**config.mk**
```make
export PLATFORM = ihp-sg13g2
export DESIGN_NAME = debug_mem_dump
export DESIGN_NICKNAME = d
export VERILOG_FILES = /design/src/rtl/debug_mem_dump_pkg.sv /design/src/rtl/debug_mem_dump_serializer.sv /design/src/rtl/debug_mem_dump.sv
export SDC_FILE = /design/constraint.sdc
export NUM_CORES = 1
export LEC_CHECK = 0
export BUFFER_PORTS_ARGS = -buffer_cell sg13g2_buf_1
export CORE_AREA = 18 18 164 167
export CTS_CLUSTER_SIZE = 7
export DETAILED_ROUTE_END_ITERATION = 8
export DIE_AREA = 0 0 182 185
export PLACE_DENSITY = 0.74
export SETUP_SLACK_MARGIN = 0.1
export SYNTH_ARGS = -nofsm -noshare
export SYNTH_HDL_FRONTEND = slang
export SYNTH_HIERARCHICAL = 1
export SYNTH_SLANG_ARGS = --single-unit
```
**constraint.sdc**
```tcl
create_clock -name i_clock -period 2.5 [get_ports i_clock]
set_input_delay 0.5 -clock i_clock [delete_from_list [all_inputs] [get_ports i_clock]]
set_output_delay 0.5 -clock i_clock [all_outputs]
set_load 0.02 [all_outputs]
```
**src/rtl/debug_mem_dump_pkg.sv**
```systemverilog
// -----------------------------------------------------------------------------
// debug_mem_dump_pkg
// Shared definitions for the data-memory debug dump block: the sweep FSM state
// encoding, the end-of-stream marker, frame lengths and a helper that packs a
// dirty word into its left-aligned transmit frame.
// -----------------------------------------------------------------------------
package debug_mem_dump_pkg;

    typedef enum logic [2:0] {
        ST_IDLE,
        ST_ADDR,
        ST_CAPTURE,
        ST_NEXT,
        ST_SEND,
        ST_WAIT_TX,
        ST_DONE
    } state_t;

    localparam logic [7:0] END_MARKER        = 8'hFF;
    localparam int         FRAME_BYTES_DIRTY = 6;
    localparam int         FRAME_BYTES_END   = 2;
    localparam int         FRAME_WIDTH       = 48;
    localparam int         COUNT_WIDTH       = 3;

    // Frames are left-aligned: the first byte on the wire is bits [47:40].
    function automatic logic [FRAME_WIDTH-1:0] dirty_frame(input logic [15:0] index,
                                                           input logic [31:0] data);
        return {index, data};
    endfunction

    function automatic logic [FRAME_WIDTH-1:0] end_frame();
        return {END_MARKER, END_MARKER, 32'h0};
    endfunction

endpackage

```
**src/rtl/debug_mem_dump_serializer.sv**
```systemverilog
// -----------------------------------------------------------------------------
// debug_mem_dump_serializer
// Sends a left-aligned frame of up to six bytes to the UART transmitter, one
// byte per tx_start/tx_done handshake.
//   clk, rst_n  : clock, asynchronous active-low reset
//   load        : capture frame/byte_count and start sending (overrides any
//                 frame in progress; used back-to-back on frame_done)
//   frame       : bytes to send, first byte in the top 8 bits
//   byte_count  : number of bytes of frame to send (1..6)
//   tx_done     : UART pulse, previous byte fully sent
//   tx_start    : one-cycle pulse, tx_data valid
//   tx_data     : current byte, stable from tx_start until tx_done
//   byte_done   : tx_done accepted for the current byte
//   frame_done  : tx_done accepted for the last byte of the frame
// -----------------------------------------------------------------------------
module debug_mem_dump_serializer
    import debug_mem_dump_pkg::*;
#(
    parameter int WIDTH_BYTE = 8
) (
    input  logic                   clk,
    input  logic                   rst_n,
    input  logic                   load,
    input  logic [FRAME_WIDTH-1:0] frame,
    input  logic [COUNT_WIDTH-1:0] byte_count,
    input  logic                   tx_done,
    output logic                   tx_start,
    output logic [WIDTH_BYTE-1:0]  tx_data,
    output logic                   byte_done,
    output logic                   frame_done
);

    typedef enum logic [1:0] {PH_IDLE, PH_SEND, PH_WAIT} phase_t;

    phase_t                 phase, phase_next;
    logic [FRAME_WIDTH-1:0] shreg;
    logic [COUNT_WIDTH-1:0] remaining;
    logic                   last_byte;

    assign last_byte  = (remaining == COUNT_WIDTH'(1));
    assign tx_start   = (phase == PH_SEND);
    assign tx_data    = shreg[FRAME_WIDTH-1 -: WIDTH_BYTE];
    // tx_done counts only while waiting, so a pulse in the SEND cycle is dropped.
    assign byte_done  = (phase == PH_WAIT) && tx_done;
    assign frame_done = byte_done && last_byte;

    always_comb begin
        // NOTE: default first so every path assigns phase_next; no latch.
        phase_next = phase;
        case (phase)
            PH_IDLE: phase_next = PH_IDLE;
            PH_SEND: phase_next = PH_WAIT;
            PH_WAIT: if (byte_done) phase_next = last_byte ? PH_IDLE : PH_SEND;
            default: phase_next = PH_IDLE;
        endcase
        if (load) phase_next = PH_SEND;
    end

    // NOTE: sequential state uses non-blocking assignments only.
    always_ff @(posedge clk or negedge rst_n) begin
        if (!rst_n) begin
            phase     <= PH_IDLE;
            shreg     <= '0;
            remaining <= '0;
        end else begin
            phase <= phase_next;
            if (load) begin
                shreg     <= frame;
                remaining <= byte_count;
            end else if (byte_done && !last_byte) begin
                shreg     <= shreg << WIDTH_BYTE;
                remaining <= remaining - COUNT_WIDTH'(1);
            end
        end
    end

endmodule

```
**src/rtl/debug_mem_dump.sv**
```systemverilog
// -----------------------------------------------------------------------------
// debug_mem_dump
// Debug-unit initiator for the MEM-stage data-memory debug port. On i_start it
// reads every word through the debug address path, streams each dirty word as
// a 6-byte frame (index hi/lo, data MSB first) and closes with 0xFF 0xFF.
//   i_clock, i_soft_reset     : clock, asynchronous active-low reset
//   i_start                   : dump request, ignored while busy
//   i_dato_mem, i_bit_sucio   : word and dirty bit from the debug read port
//   i_tx_done                 : UART byte-complete pulse
//   o_address_debug_unit      : byte address of the swept word
//   o_control_address_mem     : memory address comes from this block
//   o_control_write_read_mem  : memory writes forced off
//   o_enable_mem_datos        : memory enable while sweeping
//   o_tx_start, o_tx_data     : byte handshake towards the UART
//   o_busy, o_done            : dump in progress / one-cycle completion pulse
// -----------------------------------------------------------------------------
module debug_mem_dump
    import debug_mem_dump_pkg::*;
#(
    parameter int CANT_BITS_ADDR      = 12,
    parameter int CANT_BITS_REGISTROS = 32,
    parameter int RAM_DEPTH           = 1024,
    parameter int READ_LATENCY        = 1,
    parameter int WIDTH_BYTE          = 8
) (
    input  logic                           i_clock,
    input  logic                           i_soft_reset,
    input  logic                           i_start,
    input  logic [CANT_BITS_REGISTROS-1:0] i_dato_mem,
    input  logic                           i_bit_sucio,
    input  logic                           i_tx_done,
    output logic [CANT_BITS_ADDR-1:0]      o_address_debug_unit,
    output logic                           o_control_address_mem,
    output logic                           o_control_write_read_mem,
    output logic                           o_enable_mem_datos,
    output logic                           o_tx_start,
    output logic [WIDTH_BYTE-1:0]          o_tx_data,
    output logic                           o_busy,
    output logic                           o_done
);

    localparam int          LAT_W      = $clog2(READ_LATENCY + 1);
    localparam logic [15:0] LAST_INDEX = 16'(RAM_DEPTH - 1);

    state_t                         state, state_next;
    logic [15:0]                    word_index;
    logic [LAT_W-1:0]               lat_cnt;
    logic [CANT_BITS_REGISTROS-1:0] data_q;
    logic                           dirty_q;
    logic                           end_q;      // frame in flight is the end marker
    logic                           lat_expired;
    logic                           is_last;
    logic                           advance;
    logic                           load;
    logic                           load_end;
    logic [FRAME_WIDTH-1:0]         frame;
    logic [COUNT_WIDTH-1:0]         byte_count;
    logic                           byte_done;
    logic                           frame_done;
    logic                           port_owned;

    assign lat_expired = (lat_cnt == LAT_W'(READ_LATENCY - 1));
    assign is_last     = (word_index == LAST_INDEX);

    always_comb begin
        state_next = state;
        advance    = 1'b0;
        load       = 1'b0;
        load_end   = 1'b0;
        case (state)
            ST_IDLE:    if (i_start) state_next = ST_ADDR;
            ST_ADDR:    if (lat_expired) state_next = ST_CAPTURE;
            ST_CAPTURE: state_next = ST_NEXT;
            ST_NEXT: begin
                if (dirty_q) begin
                    load       = 1'b1;
                    state_next = ST_SEND;
                end else if (is_last) begin
                    load       = 1'b1;
                    load_end   = 1'b1;
                    state_next = ST_SEND;
                end else begin
                    advance    = 1'b1;
                    state_next = ST_ADDR;
                end
            end
            ST_SEND:    state_next = ST_WAIT_TX;
            ST_WAIT_TX: begin
                // After a dirty frame, continue the sweep straight from here so
                // the frame costs only its handshakes.
                if (frame_done) begin
                    if (end_q) begin
                        state_next = ST_DONE;
                    end else if (is_last) begin
                        load       = 1'b1;
                        load_end   = 1'b1;
                        state_next = ST_SEND;
                    end else begin
                        advance    = 1'b1;
                        state_next = ST_ADDR;
                    end
                end else if (byte_done) begin
                    state_next = ST_SEND;
                end
            end
            ST_DONE:    state_next = ST_IDLE;
            default:    state_next = ST_IDLE;
        endcase
    end

    always_comb begin
        frame      = dirty_frame(word_index, data_q);
        byte_count = COUNT_WIDTH'(FRAME_BYTES_DIRTY);
        if (load_end) begin
            frame      = end_frame();
            byte_count = COUNT_WIDTH'(FRAME_BYTES_END);
        end
    end

    always_ff @(posedge i_clock or negedge i_soft_reset) begin
        if (!i_soft_reset) begin
            state      <= ST_IDLE;
            word_index <= '0;
            lat_cnt    <= '0;
            data_q     <= '0;
            dirty_q    <= 1'b0;
            end_q      <= 1'b0;
        end else begin
            state <= state_next;
            // Held at zero outside ADDR, so every ADDR visit starts a fresh count.
            lat_cnt <= (state == ST_ADDR && !lat_expired) ? LAT_W'(lat_cnt + 1'b1) : '0;
            if (state == ST_CAPTURE) begin
                data_q  <= i_dato_mem;
                dirty_q <= i_bit_sucio;
            end
            if (load) end_q <= load_end;
            if (state == ST_DONE) begin
                word_index <= '0;
                end_q      <= 1'b0;
            end else if (advance) begin
                word_index <= word_index + 16'd1;
            end
        end
    end

    debug_mem_dump_serializer #(
        .WIDTH_BYTE (WIDTH_BYTE)
    ) u_serializer (
        .clk        (i_clock),
        .rst_n      (i_soft_reset),
        .load       (load),
        .frame      (frame),
        .byte_count (byte_count),
        .tx_done    (i_tx_done),
        .tx_start   (o_tx_start),
        .tx_data    (o_tx_data),
        .byte_done  (byte_done),
        .frame_done (frame_done)
    );

    assign port_owned               = (state != ST_IDLE) && (state != ST_DONE);
    assign o_control_address_mem    = port_owned;
    assign o_control_write_read_mem = port_owned;
    assign o_enable_mem_datos       = port_owned;
    assign o_address_debug_unit     = {word_index[CANT_BITS_ADDR-3:0], 2'b00};
    assign o_busy                   = (state != ST_IDLE);
    assign o_done                   = (state == ST_DONE);

endmodule

```
== After elaboration in Yosys (flattened, before gate mapping) ==
Cells that the tools add are included.
Word-level totals
  output and inout bits: 26
  register bits: 107
  RAM bits: 0
  latch bits: 0
  input bits: 37
  memories kept: 0
  bits in read-only memories: 0
  word-level logic and storage cells: 74
Cells by class
  eq/ne operators: 15
  mux-type cells: 35
  div/mod/pow operators: 0
  $add $sub $neg: 3
  magnitude comparators: 0
  reduce and logical (&&, ||, !) cells: 12
  bitwise logic cells: 0
  multiply operators: 0
  shifts and indexed selects: 0
Operators by type and width (count)
  $mux W48: 3
  $mux W16: 2
  $mux W3: 10
  $pmux W3 S6: 1
  $add A16 B1 Y16 const B: 1
  $eq A16 B10 Y1 const B: 1
  $mux W1: 13
  $eq A3 B3 Y1 const B: 3
  $eq A3 B1 Y1 const B: 2
  $eq A3 B2 Y1 const B: 2
  $ne A3 B2 Y1 const B: 2
  $pmux W1 S2: 3
  $reduce_bool A2 Y1: 3
  $logic_and A1 B1 Y1: 5
  $mux W2: 2
  $ne A2 B2 Y1 const B: 2
  $pmux W2 S2: 1
  $logic_not A3 Y1: 1
  $ne A3 B3 Y1 const B: 1
  $reduce_and A3 Y1: 1
  $reduce_bool A3 Y1: 1
  $sub A3 B1 Y3 const B: 1
  $eq A2 B1 Y1 const B: 1
  $eq A2 B2 Y1 const B: 1
  2 further kinds: 2

== Logic depth before layout (Yosys ltp) ==
Gate-level depths: netlist (run 1).
  depth in word-level cells: 7
  mapped depth: 15
  mapped depth without buffers: 11

== Modules after synthesis ==
Netlist (run 1), hierarchy kept.
By module, submodules not included
  debug_mem_dump_serializer: area each 5590.1 um^2, seq. area each 2596.4 um^2, times used 1, cells an instance 336
  debug_mem_dump: area each 4868.0 um^2, seq. area each 2596.4 um^2, times used 1, cells an instance 260

== Least setup slack after synthesis (run 1) ==
OpenSTA, ideal clock, no wires.
  kind: input-to-reg
  from: in i_tx_done
  to: reg u_serializer.shreg[26]
  stages: 14
  library setup time: 0.135 ns
  setup slack: 0.563 ns
  path buffers: 4
  arrival time: 1.802 ns
  cell sequence: buf_8 -> nand3b_1 -> inv_1 -> and2_1 -> nor2b_1 -> nand3_1 -> a21oi_1 -> buf_4 -> nor2_1 -> a22oi_1 -> buf_2 -> buf_2 -> nor2_1 -> nor4_2
Between the ends
  elaborated cells between the ends (all ways): 9
  those cells by class: mux: 5; reduce/logical: 4
RTL lines
  start: declaration: line debug_mem_dump.sv:31  | input logic i_tx_done,
  $logic_and A1 B1 Y1 *: line debug_mem_dump_serializer.sv:44  | assign byte_done = (phase == PH_WAIT) && tx_done;
  named net byte_done: line debug_mem_dump.sv:58  | logic byte_done;
  $logic_and A1 B1 Y1 *: line debug_mem_dump_serializer.sv:45  | assign frame_done = byte_done && last_byte;
  named net frame_done: line debug_mem_dump.sv:59  | logic frame_done;
  $mux W1 *: line debug_mem_dump.sv:91  | if (frame_done) begin
  $pmux W1 S2 *: line debug_mem_dump.sv:70  | case (state)
  named net load: line debug_mem_dump.sv:54  | logic load;
  $mux W48 / $reduce_bool A2 Y1 (equally long branches)
  end signal: assignment: line debug_mem_dump_serializer.sv:68  | shreg <= frame;
  end signal: assignment: line debug_mem_dump_serializer.sv:71  | shreg <= shreg << WIDTH_BYTE;
  end: declaration: line debug_mem_dump_serializer.sv:36  | logic [FRAME_WIDTH-1:0] shreg;
The timed path passes the listed nets; every way through them passes the cells marked *.
A chain may end at the register's enable or synchronous reset.

== Worst setup path in the final report (run 1) ==
  from: reg word_index[13]
  to: reg u_serializer.shreg[44]
Between the ends
  elaborated cells between the ends (all ways): 11
  those cells by class: eq/ne: 1; mux: 9; reduce/logical: 1
RTL lines
  start: declaration: line debug_mem_dump.sv:46  | logic [15:0] word_index;
  start signal: assignment: line debug_mem_dump.sv:141  | word_index <= word_index + 16'd1;
  $eq A16 B10 Y1 *: line debug_mem_dump.sv:63  | assign is_last = (word_index == LAST_INDEX);
  $mux W1 *: line debug_mem_dump.sv:78, debug_mem_dump.sv:94
  $mux W1: line debug_mem_dump.sv:92  | if (end_q) begin
  $mux W1: line debug_mem_dump.sv:91
  $pmux W1 S2 *: line debug_mem_dump.sv:70
  named net load: line debug_mem_dump.sv:54
  $mux W48 / $reduce_bool A2 Y1 (equally long branches)
Marks and branches as above.

==> out/results.tsv, run 1 <==
metric	value	unit
VDD IR max	7.38	mV
Final Hold Viols	0	
Int Power	4.95	mW
DR WL/cell	27.2	um
sequential area share after synthesis	49.7	%
Tapcells	0	
post-route ant nets	0	
CP startpoint kind	flip-flop	
total gr overflow	0	
Clock transition at path regs	0.03	ns
max layer used	Metal4	
Fillers	1177	
Core Footprint	0.0214	mm^2
WS Path Type	reg -> reg	
sw frac	25.6	%
slew of the pin with the lowest slew margin	0.427	ns
max-fanout violation count	1	
Clock Tree Buf Depth	2	
syn_area_per_cell	17.5	um^2
CTS Buf Count	17	
critical path required time	2.66	ns
global-route wire length before repair	30700	um
Via density	6.47	
Final min period	2.18	ns
max-slew violations	0	
Clk network pwr share	21.8	%
DR iter-0 viols	260	
gpl congestion	0.495	
status	finished with violations	
# H-tree levels	4	
HP Class	reg -> reg	
synth warn	4	
# diodes	0	
Worst EP arrival	2.34	ns
violated checks	max-fanout violations	
sequential power share	51.9	%
die height	185	um
critical path's top delay family	simple AND/OR/NAND/NOR gates	
switching pwr	1.70	mW
Metal4 routed WL	604	um
setup TNS	0	ns
period utilization	87.2	%
Setup Skew	0.00962	ns
unrepaired setup endpoints after global routing	false	
Sink Count	106	
top-level port count	63	
crit path max-delay cell type	or4_1	
DP Wirelength	14800	um
area fraction of the dominant cell type after synthesis	49.7	%
drt first pass iters	5	
die area	0.0337	mm^2
share of post-route cells with drive strength above 1	10.6	%
total power	6.65	mW
post-route Metal2 wirelength	9790	um
Post-Route WL	18900	um
Final nets	729	
commonest non-fill, non-tap cell in the layout	buf_1	
initial antenna violation count	0	
wire length on Metal3	8520	um
Util after Layout	53.8	%
pwr dens	577	mW/mm^2
Total Routing Usage GR	7.83	%
CP endpoint kind	flip-flop	
Die X	182	um
max cap viols	0	
footprint of the multi-input gates	0.00442	mm^2
mapped cell area	0.0105	mm^2
initial core utilization	48.8	%
Hold Crit Depth	1	
final setup violation count	0	
vias in the first global route	4740	
synth top area cells	dfrbpq_1 50%, nor3_2 6.2%, nor2_1 6.1%	
area leader, netlist	dfrbpq_1	
FMAX	0.459	GHz
CP Max Fanout	8	
flop and latch count out of synthesis	106	
combinational power share	26.3	%
hold path endpoint	data_q[27]	
slowest cell delay on critical path	0.25	ns
prevailing post-synth register cell	dfrbpq_1	
crit path cell chain	or4_1 -> nor4_2 -> a21oi_1 -> nand3b_1 -> a21oi_1 -> inv_1 -> a22oi_1 -> buf_1 -> buf_1 -> nor2_1 -> nor3_1	
Leak	684	nW
TritonCTS clock tree	done	
Critical R2R Launch	word_index[13]	
worst reg-to-reg path cell count	11	
I/O Buffers	60	
largest net degree at the start of global routing	17	
Cell Rows	39	
Netlist cell types	34	
clock latency on the worst-skew pair	0.30	ns
vias	4500	
synth-to-layout area growth	10.3	%
R2R Setup Slk	0.32	ns
sequential cell area	0.00519	mm^2
synthesized instance count	596	
most frequent cells in the layout	133 x buf_1, 106 x dfrbpq_1, 88 x nor2_1	
Crit path buffers/inverters	3	
Worst slew margin	83.0	%
Post-route DRC	0	
FF-to-FF End	u_serializer/shreg[44]	
worst hold start	data_q[27]	
Root Driver	buf_8	
logic make-up after synthesis:
family / share of synthesized area, %
other: 0.139
buffers and inverters: 7.95
multiplexers: 5.90
flip-flops: 49.7
AO/OA/AOI/OAI: 3.99
XOR/XNOR: 1.53
AND/OR/NAND/NOR: 30.8
synth_stat cells (3+ instances only):
cell type  number
buf_2           7
or2_1           8
nor4_2          8
and2_1         11
a21o_1         11
o21ai_1        19
mux2_1         34
nand3_1         6
nor3_1         52
nand2b_1       13
buf_4           3
dfrbpq_1      106
buf_1          40
nand2_1        15
nor2b_1        39
xnor2_1        10
buf_8          13
inv_1          15
a22oi_1         3
a21oi_1         8
nor3_2         40
nor4_1         33
nor2_1         88
worst max-delay path by stage:
| stage | slack [ns] | to | from | depth (start not counted) |
|---|---|---|---|---|
| floorplan | 0.56 | u_serializer/shreg[26] | i_tx_done | 14 |
| global placement | 0.27 | u_serializer/shreg[43] | i_tx_done | 13 |
| detailed placement | 0.17 | u_serializer/shreg[44] | i_tx_done | 13 |
| CTS | 0.28 | u_serializer/shreg[17] | word_index[7] | 11 |
| global route | 0.12 | u_serializer/shreg[40] | word_index[7] | 11 |
| finish | 0.32 | u_serializer/shreg[44] | word_index[13] | 11 |
sequential cells by signal, indices dropped and copies added (netlist names):
register and flops:
data_q 32, dirty_q 1, end_q 1, state 3, u_serializer/phase 2, u_serializer/remaining 3, u_serializer/shreg 48, word_index 16
per-stage QoR:
step                      setup slack, ns  cell area, um^2  hold WS (ns)  cells
after CTS                           0.281            11500         0.316    694
final                               0.319            11500         0.314    696
after floorplan                     0.563            10500         0.281    598
after detailed placement            0.173            10700         0.309    671
after global routing                0.123            11500         0.324    696
after global placement              0.265            10700         0.309    671
routing by layer:
| metal | up-vias | track usage [%] |
|---|---|---|
| Metal2 | 2090 | 20.2 |
| Metal3 | 114 | 12.0 |
| Metal1 | 2296 | - |
| Metal4 | 0 | 0.164 |
| Metal5 | - | 0 |
repair_timing:
action | 4_1_cts | 5_1_grt
hold buffers | 0 | 0
setup buffers | 0 | 2
gates resized for setup | 0 | 0
setup endpoints to repair | 0 | 14
final cells by class:
cell class | count | area share [%]
Clock inverter | 6 | 0.283
Clock buffer | 17 | 6.49
Tie cell | 4 | 0.252
Timing Repair Buffer | 139 | 8.96
Sequential cell | 106 | 45.0
Inverter | 15 | 0.708
Multi-Input combinational cell | 409 | 38.3
power groups by stage:
stage          sequential, mW  clock [mW]  combinational [mW]
2_1_floorplan            3.36           0                1.47
3_3_place_gp             3.46           0                1.69
3_5_place_dp             3.48           0                1.74
4_1_cts                  3.46        1.47                1.75
5_1_grt                  3.51        1.53                1.94
6_report                 3.45        1.45                1.75
(Power assumes the default switching activity.)
==> inputs of run 2 (changes only) <==
ABC_AREA = 1   (was not set)
CORE_AREA = 18 18 162 165   (was 18 18 164 167)
DIE_AREA = 0 0 180 183   (was 0 0 182 185)
==> out/results.tsv, run 2 <==
metric	value	unit
status	finished with violations	
violated checks	max-fanout violations	
Die X	180	um
R2R Setup Slk	0.53	ns
period utilization	78.6	%
synthesized instance count	572	
pwr dens	590	mW/mm^2
clock latency on the worst-skew pair	0.29	ns
area leader, netlist	dfrbpq_1	
DR iter-0 viols	192	
Post-Route WL	16500	um
Via density	5.89	
critical path required time	2.68	ns
die area	0.0329	mm^2
die height	183	um
most frequent cells in the layout	117 x buf_1, 106 x dfrbpq_1, 98 x nand2_1	
sequential area share after synthesis	51.3	%
Sink Count	106	
DP Wirelength	12900	um
vias in the first global route	4081	
max reg flops	48	
prevailing post-synth register cell	dfrbpq_1	
post-route Metal2 wirelength	9330	um
CP startpoint kind	flip-flop	
# H-tree levels	4	
Metal4 routed WL	539	um
count leader, synth	dfrbpq_1	
Total Routing Usage GR	6.85	%
Core Footprint	0.0206	mm^2
HP Class	reg -> reg	
top-level port count	63	
synth-to-layout area growth	10.1	%
synth top area cells	dfrbpq_1 51%, mux2_1 13%, nand2_1 7.0%	
setup TNS	0	ns
Root Driver	buf_8	
Final nets	698	
area fraction of the dominant cell type after synthesis	51.3	%
vias	3917	
I/O Buffers	60	
largest register by flop count	u_serializer/shreg	
Hold WS	0.284	ns
Cell Rows	38	
global-route wire length before repair	26200	um
Clock Tree Buf Depth	2	
CP Max Fanout	8	
DR WL/cell	24.8	um
share of post-route cells with drive strength above 1	14.3	%
max-slew violations	0	
FMAX	0.509	GHz
Setup Skew	0.00435	ns
CTS hold repair buffers	0	
Worst slew margin	86.6	%
wire length on Metal3	6600	um
Tapcells	0	
post-route ant nets	0	
Post-CTS Repair Setup Buffers	0	
Clock transition at path regs	0.03	ns
Final min period	1.97	ns
VDD IR max	13.0	mV
Post-route DRC	0	
CP endpoint kind	flip-flop	
unrepaired setup endpoints after global routing	false	
biggest regs	u_serializer/shreg: 48 flops, data_q: 32 flops, word_index: 16 flops	
max cap viols	0	
Commonest cells post-synth	106 x dfrbpq_1, 98 x nand2_1, 73 x mux2_1, 56 x nand2_2, 48 x nand3_1	
Worst EP arrival	2.14	ns
commonest non-fill, non-tap cell in the layout	buf_1	
total gr overflow	0	
WS Path Type	reg -> reg	
synth warn	4	
final setup violation count	0	
slew of the pin with the lowest slew margin	0.336	ns
drt first pass iters	4	
largest net degree at the start of global routing	17	
Netlist cell types	27	
max-fanout violation count	1	
post-CTS sizing	0	
Leak	656	nW
flop and latch count out of synthesis	106	
Fillers	1141	
gpl congestion	0.493	
initial antenna violation count	0	
TritonCTS clock tree	done	
# diodes	0	
Final Hold Viols	0	
CTS Buf Count	17	
initial core utilization	49.1	%
syn_area_per_cell	17.7	um^2
mapped cell area	0.0101	mm^2
## run 2: critical path: stages (launching register included)
cell      delay, ns
dfrbpq_1       0.25
nand3_1        0.17
nor3_1         0.19
nand2_1        0.14
nor2_2         0.09
nand2_1        0.06
nand2_1        0.11
inv_1          0.09
nand2_2        0.08
buf_1          0.15
buf_1          0.16
buf_1          0.20
nand3_1        0.11
nand2_1        0.06
## run 2: cell families (layout without fill, tap and decap cells)
kind of cell / count (synthesis) / count (layout) / share of synthesized area (%)
other: 2 / 4 / 0.143
muxes: 73 / 73 / 13.1
AOI/OAI and AO/OA: 19 / 19 / 1.79
and+or+nand+nor: 293 / 293 / 25.5
DFF: 106 / 106 / 51.3
xor gates and xnor gates: 1 / 1 / 0.143
buffers and inverters: 78 / 169 / 7.99
## run 2: layout make-up
| cell class | count | area (um^2) | share of cell area, % |
|---|---|---|---|
| timing repair buffer | 118 | 864 | 7.75 |
| sequential | 106 | 5190 | 46.6 |
| tie | 4 | 29.0 | 0.261 |
| clock buffer | 17 | 749 | 6.73 |
| multi-input combinational | 386 | 4110 | 36.9 |
| clock inverter | 6 | 32.7 | 0.293 |
| inverter | 28 | 167 | 1.50 |
## run 2: where the power goes
part	internal, mW	switching [mW]
sequential	3.23	0.294
clock	0.964	0.487
combinational	0.837	0.759
total	5.03	1.54
## run 2: path summary, 6_finish.rpt
| check | from | end | cells past startpoint |
|---|---|---|---|
| max in group asynchronous | i_soft_reset | data_q[31] | 4 |
| min | u_serializer/shreg[45] | u_serializer/shreg[45] | 2 |
| min in group asynchronous | i_soft_reset | u_serializer/phase[0] | 2 |
| max reg2reg | u_serializer/remaining[0] | u_serializer/shreg[10] | 13 |
| min reg2reg | u_serializer/shreg[45] | u_serializer/shreg[45] | 2 |
| max | u_serializer/remaining[0] | u_serializer/shreg[10] | 13 |
## run 2: layer usage
layer   share of wire [%]  track usage [%]
Metal2                 57             18.1
Metal5              0.012                0
Metal4                3.3            0.427
Metal3                 40             9.96
## run 2: through the flow
step	instance area (um^2)	setup WS, ns	util, %	cells	total power [mW]
finish	11100	0.534	54.0	665	6.58
global route	11100	0.288	54.0	665	6.89
detailed placement	10400	0.325	50.2	642	5.16
global placement	10400	0.448	50.2	642	5.09
floorplan	10100	0.865	-	574	4.86
CTS	11100	0.516	54.0	665	6.63
==> inputs of run 3 (changes only) <==
ABC_AREA = 0   (was 1)
CORE_AREA = 18 18 164 167   (was 18 18 162 165)
DIE_AREA = 0 0 182 185   (was 0 0 180 183)
clock period = 1.9 ns   (was 2.5 ns; I/O delays follow)
==> out/results.tsv, run 3 (synthesis gave the netlist of run 1 again) <==
metric	value	unit
max reg flops	48	
largest register by flop count	u_serializer/shreg	
GRT busiest layer	Metal2	
die area	0.0337	mm^2
Post-Route WL	20600	um
slowest cell delay on critical path	0.24	ns
# H-tree levels	4	
DR iter-0 viols	270	
status	finished with violations	
gpl congestion	0.504	
crit path cell chain	or4_1 -> nor4_2 -> a21oi_2 -> nand3b_1 -> a21oi_2 -> nor2_1 -> a22oi_1 -> buf_2 -> buf_1 -> nand2_2 -> buf_8 -> a21o_1	
Hold WS	0.263	ns
Crit path buffers/inverters	3	
violated checks	max-fanout violations	
Worst EP arrival	2.08	ns
max-slew violations	0	
critical path required time	2.09	ns
die height	185	um
setup ws final	0.00829	ns
switching pwr	2.40	mW
VDD IR max	12.9	mV
vias	4747	
Int Power	6.85	mW
most frequent cells in the layout	147 x buf_1, 106 x dfrbpq_1, 86 x nor2_1	
Util after Layout	58.6	%
largest net degree at the start of global routing	17	
period utilization	99.6	%
Sink Count	106	
DR WL/cell	27.6	um
crit path max-delay cell type	or4_1	
critical path's top delay family	simple AND/OR/NAND/NOR gates	
WS Path Type	reg -> reg	
Die X	182	um
synth-to-layout area growth	20.0	%
share of post-route cells with drive strength above 1	19.5	%
initial core utilization	48.8	%
Total Routing Usage GR	7.90	%
combinational power share	30.4	%
sequential power share	49.0	%
max-fanout violation count	1	
post-route ant nets	0	
Via density	6.37	
Leak	638	nW
commonest non-fill, non-tap cell in the layout	buf_1	
biggest regs	u_serializer/shreg: 48 flops, data_q: 32 flops, word_index: 16 flops	
DP Wirelength	15000	um
routing usage on Metal3	12.1	%
Clock Tree Buf Depth	2	
pwr dens	738	mW/mm^2
unrepaired setup endpoints after global routing	true	
drt first pass iters	4	
vias in the first global route	4735	
slew of the pin with the lowest slew margin	0.269	ns
CP Max Fanout	8	
sw frac	26.0	%
dpl cell area	0.0111	mm^2
I/O Buffers	60	
clock latency on the worst-skew pair	0.30	ns
total power	9.26	mW
Post-route DRC	0	
FMAX	0.529	GHz
post-route cell area	0.0126	mm^2
CTS hold repair buffers	0	
max cap viols	0	
Clk network pwr share	20.6	%
global-route wire length before repair	30900	um
Root Driver	buf_8	
grt Metal2 use	20.6	%
Clock transition at path regs	0.03	ns
CP startpoint kind	flip-flop	
Cell Rows	39	
Setup Skew	0.0150	ns
top-level port count	63	
CTS Buf Count	17	
Final min period	1.89	ns
initial antenna violation count	0	
cell mode on critical path	a21oi_2	
setup TNS	0	ns
Worst slew margin	89.3	%
HP Class	in -> reg	
pre-CTS WS	-0.0616	ns
Final nets	778	
# diodes	0	
Core Footprint	0.0214	mm^2
Cell Count Post-Placement	697	
CP endpoint kind	flip-flop	
TritonCTS clock tree	done	
final setup violation count	0	
Final Hold Viols	0	
total gr overflow	0	
Tapcells	0	
Layout Cells excl Fill	745	
grt Metal4 use	0.0684	%
-- run 3: cell types whose count changed in the layout (fill, tap and decap cells not counted), moves of 11 or more --
cell | previous run | this run
nor2_1 | 23 | 86
nor4_2 | 0 | 31
mux2_1 | 73 | 34
nand3_1 | 48 | 6
nand2b_1 | 1 | 12
nor3_1 | 11 | 48
nor3_2 | 3 | 44
nand2_1 | 98 | 14
buf_1 | 117 | 147
buf_2 | 0 | 20
nand2_2 | 56 | 3
buf_8 | 1 | 14
-- run 3: layout make-up --
class | count | area, um^2
tie cells | 4 | 29.0
clock inverters | 6 | 32.7
clock buffers | 17 | 749
inverters | 15 | 83.5
multi-input cells | 409 | 4730
flip-flops and latches | 106 | 5190
fillers | 1106 | 8890
repair buffers | 188 | 1730
-- run 3: worst paths after layout --
| check | start | to | slack (ns) | depth (start not counted) |
|---|---|---|---|---|
| worst max register to register | word_index[10] | u_serializer/shreg[3] | 0.008 | 12 |
| worst min register to register | data_q[2] | data_q[2] | 0.31 | 1 |
| worst max-delay path | word_index[10] | u_serializer/shreg[3] | 0.008 | 12 |
| min in group asynchronous | i_soft_reset | u_serializer/shreg[6] | 0.44 | 1 |
| worst min-delay path | i_dato_mem[11] | data_q[11] | 0.26 | 2 |
| max in group asynchronous | i_soft_reset | data_q[0] | 0.90 | 4 |
-- run 3: timing repair --
item	in CTS	in global routing
setup buffers	1	24
setup endpoints to repair	48	58
hold endpoints to repair	0	0
gates resized for setup	5	59
pin swaps	4	17
-- run 3: power groups by stage --
stage	combinational [mW]	sequential, mW	clock, mW
final	2.82	4.53	1.91
after global placement	2.39	4.53	0
after global routing	3.06	4.61	2.01
after floorplan	1.94	4.42	0
after detailed placement	2.46	4.56	0
after CTS	2.49	4.54	1.93
-- run 3: metal layers --
layer / vias up / wire [um]
Metal5: - / 0
Metal4: 0 / 654
Metal3: 125 / 8710
Metal2: 2227 / 11200
Metal1: 2395 / -
